**src/rtl/pipeline_ctrl.sv**
```systemverilog
// Hazard and stall sequencer for the five-stage core.
// Drives the PC and stage-register enables/flushes; runs a memory watchdog and perf counters.
module pipeline_ctrl #(
  parameter int REG_SEL_W    = 5,
  parameter int MAX_MEM_WAIT = 255,
  parameter int CNT_W        = 16
) (
  input  logic                 clk,
  input  logic                 rst_n,
  input  logic [REG_SEL_W-1:0] dec_reg_1_sel,
  input  logic [REG_SEL_W-1:0] dec_reg_2_sel,
  input  logic                 dec_reg_1_used,
  input  logic                 dec_reg_2_used,
  input  logic                 ex_mem_en,
  input  logic                 ex_mem_wrt,
  input  logic                 ex_reg_wrt_en,
  input  logic [REG_SEL_W-1:0] ex_reg_wrt_sel,
  input  logic                 ex_redirect,
  input  logic                 imem_ready,
  input  logic                 dmem_req,
  input  logic                 dmem_ready,
  output logic                 pc_we,
  output logic                 FeDe_we,
  output logic                 DeEx_we,
  output logic                 ExMe_we,
  output logic                 MeWb_we,
  output logic                 FeDe_flush,
  output logic                 DeEx_flush,
  output logic [1:0]           ctrl_state,
  output logic                 mem_timeout,
  output logic [CNT_W-1:0]     stall_cnt,
  output logic [CNT_W-1:0]     redirect_cnt
);

  localparam int WW = (MAX_MEM_WAIT > 1) ? $clog2(MAX_MEM_WAIT) : 1;
  localparam logic [WW-1:0] LAST = WW'(MAX_MEM_WAIT - 1);

  typedef enum logic [1:0] {
    RUN      = 2'd0,
    MEM_WAIT = 2'd1,
    ERROR    = 2'd2
  } state_t;

  state_t        state, state_nxt;
  logic [WW-1:0] wait_cnt, wait_nxt;
  logic          lu, ms, ms_eff, eval;
  logic          sel_ms, sel_rd, sel_lu, sel_if, sel_go;

  assign ms = dmem_req & ~dmem_ready;
  assign lu = ex_mem_en & ~ex_mem_wrt & ex_reg_wrt_en
            & (ex_reg_wrt_sel != '0)
            & ((dec_reg_1_used & (dec_reg_1_sel == ex_reg_wrt_sel))
             | (dec_reg_2_used & (dec_reg_2_sel == ex_reg_wrt_sel)));

  // One-hot selection of the winning condition in priority order
  assign sel_ms = eval & ms_eff;
  assign sel_rd = eval & ~ms_eff & ex_redirect;
  assign sel_lu = eval & ~ms_eff & ~ex_redirect & lu;
  assign sel_if = eval & ~ms_eff & ~ex_redirect & ~lu & ~imem_ready;
  assign sel_go = eval & ~ms_eff & ~ex_redirect & ~lu & imem_ready;

  always_comb begin
    state_nxt  = state;
    wait_nxt   = wait_cnt;
    eval       = 1'b0;
    ms_eff     = 1'b0;
    pc_we      = 1'b0;
    FeDe_we    = 1'b0;
    DeEx_we    = 1'b0;
    ExMe_we    = 1'b0;
    MeWb_we    = 1'b0;
    FeDe_flush = 1'b0;
    DeEx_flush = 1'b0;
    case (state)
      RUN: begin
        eval   = 1'b1;
        ms_eff = ms;
      end
      MEM_WAIT: begin
        if (dmem_ready) begin
          eval      = 1'b1;
          state_nxt = RUN;
        end else begin
          wait_nxt = wait_cnt + 1'b1;
          if (wait_cnt == LAST) state_nxt = ERROR;
        end
      end
      ERROR: ;
      default: state_nxt = RUN;
    endcase
    unique case (1'b1)
      sel_ms: begin
        state_nxt = MEM_WAIT;
        wait_nxt  = '0;
      end
      sel_rd: begin
        {pc_we, FeDe_we, DeEx_we, ExMe_we, MeWb_we} = '1;
        FeDe_flush = 1'b1;
        DeEx_flush = 1'b1;
      end
      sel_lu: begin
        {DeEx_we, ExMe_we, MeWb_we} = '1;
        DeEx_flush = 1'b1;
      end
      sel_if: begin
        {FeDe_we, DeEx_we, ExMe_we, MeWb_we} = '1;
        FeDe_flush = 1'b1;
      end
      sel_go: {pc_we, FeDe_we, DeEx_we, ExMe_we, MeWb_we} = '1;
      default: ;
    endcase
    if (!rst_n) begin
      {pc_we, FeDe_we, DeEx_we, ExMe_we, MeWb_we} = '0;
      FeDe_flush = 1'b0;
      DeEx_flush = 1'b0;
    end
  end

  always_ff @(posedge clk or negedge rst_n) begin
    if (!rst_n) begin
      state        <= RUN;
      wait_cnt     <= '0;
      mem_timeout  <= 1'b0;
      stall_cnt    <= '0;
      redirect_cnt <= '0;
    end else begin
      state    <= state_nxt;
      wait_cnt <= wait_nxt;
      if (state_nxt == ERROR) mem_timeout <= 1'b1;
      if (!pc_we && stall_cnt != '1) stall_cnt <= stall_cnt + 1'b1;
      if (sel_rd && redirect_cnt != '1) redirect_cnt <= redirect_cnt + 1'b1;
    end
  end

  assign ctrl_state = state;

endmodule

```
**config.mk**
```make
export PLATFORM = asap7
export DESIGN_NAME = pipeline_ctrl
export DESIGN_NICKNAME = d
export VERILOG_FILES = /design/src/rtl/pipeline_ctrl.sv
export SDC_FILE = /design/constraint.sdc
export NUM_CORES = 1
export LEC_CHECK = 0
export ABC_CLOCK_PERIOD_IN_PS = 420
export BUFFER_PORTS_ARGS = -buffer_cell BUFx2_ASAP7_75t_R
export CORE_MARGIN = 1
export CORE_UTILIZATION = 43
export CORNER = TC
export CTS_CLUSTER_DIAMETER = 30
export CTS_CLUSTER_SIZE = 16
export DETAILED_ROUTE_END_ITERATION = 8
export PLACE_DENSITY = 0.64
export SETUP_SLACK_MARGIN = 15.0
export SLEW_MARGIN = 15
export SYNTH_ARGS = -nofsm -noshare
export SYNTH_HDL_FRONTEND = slang
export SYNTH_SLANG_ARGS = --single-unit
```
**constraint.sdc**
```tcl
# times in ps, capacitances in fF
create_clock -name clk -period 420 [get_ports clk]
set_input_delay 84 -clock clk [delete_from_list [all_inputs] [get_ports clk]]
set_output_delay 84 -clock clk [all_outputs]
set_load 10 [all_outputs]
```
### Word-level counts from Yosys, hierarchy flattened

Cells that the tools add are included.

| word-level totals | value |
|---|---|
| bits in registers | 43 |
| output and inout port bits | 42 |

| operators by class | value |
|---|---|
| $add $sub $neg | 3 |
| equal/unequal tests | 9 |
| muxes and demuxes | 20 |
| bitwise operators | 22 |
| reductions and logical operators | 13 |

Operators with widths:

| operator | number |
|---|---|
| $add 16x1->16 const B | 2 |
| $ne 16x16->1 const B | 2 |
| $mux 8 | 3 |
| $and 1x1->1 | 15 |
| $mux 1 | 12 |
| $eq 5x5->1 | 2 |
| $add 8x1->8 const B | 1 |
| $eq 8x8->1 const B | 1 |
| $reduce_or 2->1 | 4 |
| $mux 2 | 3 |
| $not 1->1 | 6 |
| $reduce_bool 5->1 | 1 |
| $eq 2x2->1 const B | 2 |
| $pmux 2 s2 | 1 |
| $reduce_or 4->1 | 1 |
| $reduce_or 3->1 | 1 |
| $eq 2x1->1 const B | 1 |
| $logic_and 1x1->1 | 2 |
| $logic_not 2->1 | 1 |
| $ne 2x1->1 const B | 1 |
| $pmux 1 s2 | 1 |
| $reduce_and 2->1 | 1 |
| $reduce_bool 2->1 | 1 |
| $logic_not 1->1 | 1 |
| $or 1x1->1 | 1 |

### Depth between registers and ports, before layout

Gate-level depths: netlist (run 1).

| logic depth | value |
|---|---|
| depth after elaboration | 13 |
| mapped depth | 7 |
| mapped depth without buffers | 6 |

### Worst setup path after synthesis (run 1)

Ideal clock, no wire load.

| path | value |
|---|---|
| path type | register to output |
| from | reg state[0] (netlist: ctrl_state[0]) |
| to | out pc_we |
| arrival | 267.6 ps |
| required time | 336.0 ps |
| path slack | 68.4 ps |
| stages on the path, launching flop included | 6 |
| path buffers | 1 |
| path through | DFFASRHQNx1 > INVx1 > OA21x2 > OR4x1 > AOI21x1 > BUFx4f |

| between the ends | value |
|---|---|
| longest elaborated chain between the ends | 10 |
| elaborated cells between the ends (all ways) | 13 |

RTL lines:

| item | line | RTL |
|---|---|---|
| from (decl) | 44 | `state_t state, state_nxt;` |
| from (signal assigned) | 127 | `state <= state_nxt;` |
| parallel branches: the longest is 3 deep, another holds $eq 2x1->1 | -- |  |
| $and 1x1->1 (*) | 57, 60 |  |
| $and 1x1->1 (3 in series) | 60 | `assign sel_go = eval & ~ms_eff & ~ex_redirect & ~lu & imem_ready;` |
| $reduce_or 2->1 (no line) (*) | -- |  |
| $mux 1 (*) | 91 | `unique case (1'b1)` |
| $mux 1 (*) | 112 | `if (!rst_n) begin` |
| to (decl) | 22 | `output logic pc_we,` |

Every way passes the cells marked *.

### Worst setup path in the final report (run 1)

Same ends and word-level chain as after synthesis.

==> impl_metrics.tcl, run 1 <==
set metrics [dict create \
    start_util_pct 44.5 \
    synth_cell_type_count 31 \
    cts_setup_buffers 0 \
    synth_area_leaders "DFFASRHQNx1 (45%), XNOR2x2 (10%), INVx1 (5.6%)" \
    cp-start-kind "flop" \
    rows 33 \
    tightest_slew_ps 114 \
    fin_cells 425 \
    cts_root_buffer "BUFx2" \
    post-route-period-util_pct 92.6 \
    wl_m3_um 303 \
    ctsLongestPathBuffers 2 \
    grt_max_degree 39 \
    worstPathCellList "INVx1, OA21x2, OR4x1, AOI21x1, BUFx3" \
    dr.pass1.iters 4 \
    dp_hpwl_um 539 \
    syn_inst 246 \
    wl_um 659 \
    max_cap_violations 0 \
    grt.total_usage_pct 6.65 \
    grt.overflow.total 0 \
    cts_hold_buf 0 \
    dpl-instance-area_sq_um 44.4 \
    io_buffer_count 67 \
    cp_slowest_cell "DFFASRHQNx1" \
    fp.dieH_um 11.2 \
    nNetsFinal 384 \
    antenna_cells 0 \
    postSynthAreaPerCell_sq_um 0.147 \
    worst_setup_path_end_kind "output pin" \
    path_max_fanout 8 \
    clock_skew_ps 6.09 \
    setup-tns-final_ps 0 \
    worst_ir_drop_vdd_mv 3.01 \
    cp.arrival_ps 305 \
    m2_length_um 248 \
    crit_family "flip-flops" \
    core_area_sq_um 81.3 \
    critPathKind "reg -> out" \
    hold_class "in -> async" \
    p_per_area_mw_per_mm2 8630 \
    vias_per_cell 5.81 \
    syn-cell-area_sq_um 36.2 \
    status "completed" \
    drtAntennaViolNets 0 \
    period_minus_slack_ps 389 \
    slew_violations 0 \
    ys_seq_area_share_pct 45.1 \
    num_vias 2468 \
    drc 0 \
    place_inst 417 \
    m4_length_um 81 \
    fin_area_sq_um 45.2 \
    power_mw 0.390 \
    slew_headroom_pct 64.4 \
    dr.max_layer_used "M5" \
    drive_gt1_share_pct 37.9 \
    gp_congestion 0.532 \
    fp.dieW_um 11.2 \
    crit_buf_inv 2 \
    dieArea_sq_um 125 \
    p_leak_nw 34.2 \
    synth_warnings 1 \
    fmax_mhz 2570 \
    clk_latency_ps 56 \
    cts_tree "done" \
    setup_violations 0 \
    drt_iter0_markers 66 \
    cts.clk_slew.worst_paths_ps 42 \
    cts_buffers 5 \
    syn2layout_area_growth_pct 24.9 \
    critPathRequiredTime_ps 336 \
    io_pins 68 \
    synth-seq-cells 43 \
    cts_resized 0 \
    hold_viol_final 0 \
    clock-sinks 43 \
    grt_setup_unrepaired "no" \
    grt_pass1_wl_mm 1.07 \
    slowest_delay_ps 73 \
    wl_per_cell_um 1.55 \
    h-tree-depth 2 \
    grt_pass1_vias 2371 \
    yosysTopAreaCellShare_pct 45.1 \
    fill_cells 470 \
    synth_top_area_cell "DFFASRHQNx1" \
]
power by group:
part | switching [mW] | internal [mW]
registers | 0.0190 | 0.129
logic | 0.118 | 0.0587
clock network | 0.0402 | 0.0256
total | 0.177 | 0.213
worst reg2reg max path, delay by kind of cell, from the launching register on:
family / cells / stage delay [ps]
simple gates: 5 / 222
xor+xnor: 1 / 24
flops: 1 / 89
registers in the layout (all words and copies together) (netlist names):
name          flops
stall_cnt        16
redirect_cnt     16
wait_cnt          8
ctrl_state        2
mem_timeout       1
layer usage:
metal / global-route usage [%] / vias to the layer above
M7: 0 / -
M6: 0 / 0
M1: - / 971
M5: 2.43 / 0
M4: 3.80 / 32
M2: 14.4 / 1347
M3: 12.3 / 118
metrics by stage:
step           hold WS [ps]  setup WS, ps  util (%)
2_1_floorplan          57.0          68.4         -
3_3_place_gp           60.3          39.6      54.7
3_5_place_dp           59.8          37.4      54.7
4_1_cts                16.5          22.6      55.5
5_1_grt                14.2          16.7      55.6
6_report               17.8          30.9      55.6
cell usage after synthesis (all sizes together):
library cell  number
XNOR2             32
OR3               25
OAI22              1
OR5                6
INV               46
OAI21              5
OR4               13
AO32               1
NOR2               7
NAND2              9
BUF                6
OA31               1
AO21               4
AND4               4
AOI21              2
AND3               4
AND2              12
DFFASRHQN         43
AND5               2
XOR2               3
OR2                5
NOR3               2
OA21              10
TIEHI              1
NAND3              2
area by class of cell:
cell class	count	area (sq um)	share of cell area, %
Clock buffer	7	0.642	1.42
Clock inverter	1	0.0875	0.194
Inverter	46	2.01	4.45
Multi-Input combinational cell	150	17.3	38.2
Sequential cell	43	16.3	36.1
Tap cell	66	1.92	4.26
Tie cell	43	1.88	4.16
Timing Repair Buffer	69	5.07	11.2
cells by family after synthesis:
group	synth area share [%]
AOI/OAI and AO/OA	7.38
xor gates and xnor gates	15.9
buffers and inverters	7.09
DFF	45.1
other	0.121
and+or+nand+nor	24.5
cells in the final DEF (no fill, tap or decap), types with 3 or more instances in the layout:
cell type    count
DFFASRHQNx1     43
TIEHIx1         43
XNOR2x1          9
NAND2x1          9
OAI21x1          5
XOR2x2           3
INVx1           46
OR4x1           11
BUFx2           72
OR3x1           23
XNOR2x2         23
OA21x2          10
OR2x2            5
NOR2x1           6
AND2x2          12
AO21x1           4
OR5x1            6
AND4x1           4
AND3x1           4
BUFx3            3
final timing paths:
check / cells after the start / slack [ps] / start / end
worst max-delay path: 5 / 31 / ctrl_state[0] / pc_we
worst min-delay path: 1 / 18 / rst_n / redirect_cnt[6]
worst max register to register: 6 / 74 / stall_cnt[0] / stall_cnt[3]
worst min register to register: 1 / 57 / stall_cnt[15] / stall_cnt[15]
max in group asynchronous: 2 / 314 / rst_n / redirect_cnt[14]
min in group clk: 1 / 57 / stall_cnt[15] / stall_cnt[15]
No activity file was read; power rests on OpenSTA's default activity.
==> run 2, diff against run 1 <==
--- a/config.mk
+++ b/config.mk
@@ -13,7 +13,7 @@
 export CTS_CLUSTER_DIAMETER = 30
 export CTS_CLUSTER_SIZE = 16
 export DETAILED_ROUTE_END_ITERATION = 8
-export PLACE_DENSITY = 0.64
+export PLACE_DENSITY = 0.68
 export SETUP_SLACK_MARGIN = 15.0
 export SLEW_MARGIN = 15
 export SYNTH_ARGS = -nofsm -noshare
==> run 2 against run 1 <==
Effect of this change: power is 0.72% higher; critical path depth stayed put; cell area is 0.19% higher; flip-flop and latch count stayed put; worst hold slack better by 6.8 ps; global-route usage hardly changed; register-to-register slack worse by 5 ps; sequential power hardly changed; worst setup slack better by 0.45 ps; fmax is 0.12% higher; clock power is 3.3% higher; clock skew is 0.21 ps lower; critical endpoint unchanged.
==> impl_metrics.tcl, run 2 (synthesized netlist as in run 1, its figures left out) <==
set metrics [dict create \
    status "completed" \
    hold_class "in -> async" \
    final_cell_mix "BUFx2 (72), INVx1 (46), DFFASRHQNx1 (43), TIEHIx1 (43)" \
    post-route-period-util_pct 92.5 \
    antenna_cells 0 \
    cp.arrival_ps 305 \
    num_vias 2484 \
    drt_iter0_markers 72 \
    dieArea_sq_um 125 \
    io_buffer_count 67 \
    fmax_mhz 2570 \
    grt_util_m4_pct 3.21 \
    drtAntennaViolNets 0 \
    vias_per_cell 5.84 \
    core_area_sq_um 81.3 \
    use_m2_pct 14.4 \
    io_pins 68 \
    grt.total_usage_pct 6.66 \
    clk_latency_ps 55 \
    wl_per_cell_um 1.56 \
    syn2layout_area_growth_pct 25.2 \
    dr.pass1.iters 3 \
    rr_worst_depth 6 \
    worst_setup_path_end_kind "output pin" \
    r2r-end "stall_cnt[3]" \
    dp_hpwl_um 536 \
    m3_usage_pct 12.3 \
    gp_congestion 0.523 \
    slew_headroom_pct 78.9 \
    slew_violations 0 \
    p_per_area_mw_per_mm2 8680 \
    cts_buffers 5 \
    period_minus_slack_ps 389 \
    grt.overflow.total 0 \
    wl_um 663 \
    hold-worst-slack_ps 24.6 \
    ctsLongestPathBuffers 2 \
    rrSetupSlack_ps 69 \
    critPathRequiredTime_ps 336 \
    grt_max_degree 22 \
    setup-tns-final_ps 0 \
    setup_violations 0 \
    rows 33 \
    drive_gt1_share_pct 37.9 \
    grt_pass1_wl_mm 1.08 \
    grt_setup_unrepaired "no" \
    start_util_pct 44.5 \
    cts_tree "done" \
    clock-sinks 43 \
    clock_skew_ps 5.88 \
    busiest_layer "M2" \
    p_leak_nw 34.3 \
    cts_resized 0 \
    power_mw 0.393 \
    hold_viol_final 0 \
    final_core_utilization_pct 55.7 \
    fp.dieH_um 11.2 \
    path_max_fanout 7 \
    grt_pass1_vias 2347 \
    critPathKind "reg -> out" \
    worst_ir_drop_vdd_mv 2.92 \
    tightest_slew_ps 67.6 \
    r2r-start "stall_cnt[0]" \
    cts_setup_buffers 0 \
    cts.clk_slew.worst_paths_ps 39 \
    fp.dieW_um 11.2 \
    cp-start-kind "flop" \
    mostFrequentLayoutCell "BUFx2" \
    h-tree-depth 2 \
    cts_root_buffer "BUFx2" \
    drc 0 \
    top_regs "redirect_cnt: 16 flops, stall_cnt: 16 flops, wait_cnt: 8 flops" \
    nNetsFinal 385 \
    cts_hold_buf 0 \
    max_cap_violations 0 \
]
-- run 2: cell types whose count changed in the layout (fill, tap and decap cells not counted) --
| cell | before | now |
|---|---|---|
| BUFx8 | 0 | 1 |
| INVx4 | 1 | 0 |
-- run 2: area by class of cell --
cell class              count  area, sq um
clock buffers               7        0.744
fillers                   450         36.0
inverters                  46         2.01
multi-input cells         150         17.3
flip-flops and latches     43         16.3
well taps                  66         1.92
tie cells                  43         1.88
repair buffers             70         5.15
-- run 2: per-layer routing --
metal  routed length [um]  vias to the layer above  share of wire (%)
M1                      -                      969                  -
M2                    247                     1350                 37
M3                    311                      132                 47
M4                     73                       33                 11
M5                     31                        0                4.7
M6                      0                        0                  0
M7                      0                        -                  0
-- run 2: worst max-delay path, stage by stage (launching register included) --
cell,delay (ps)
DFFASRHQNx1,72
INVx1,26
OA21x2,29
OR4x1,41
AOI21x1,33
BUFx2,48
-- run 2: how the worst max path moves through the flow --
stage | startpoint | end | cells after the start
after global routing | ctrl_state[0] | pc_we | 5
after floorplan | ctrl_state[0] | pc_we | 5
after global placement | ex_reg_wrt_sel[1] | FeDe_flush | 8
after detailed placement | ex_reg_wrt_sel[1] | FeDe_flush | 8
after CTS | ctrl_state[0] | pc_we | 5
final | ctrl_state[0] | pc_we | 5
-- run 2: per-stage QoR --
stage	std cells	worst slack (ps)	cell area, sq um
6_report	425	31.4	45.3
4_1_cts	425	28.5	45.3
3_5_place_dp	418	40.2	44.5
5_1_grt	425	17.7	45.3
3_3_place_gp	418	41.2	44.5
2_1_floorplan	288	68.4	38.0
-- run 2: where the power goes --
part / switching, mW / internal, mW / total, mW / leakage, nW
combinational: 0.118 / 0.0588 / 0.177 / 25.7
sequential: 0.0189 / 0.129 / 0.147 / 7.71
clock: 0.0379 / 0.0301 / 0.0680 / 0.887
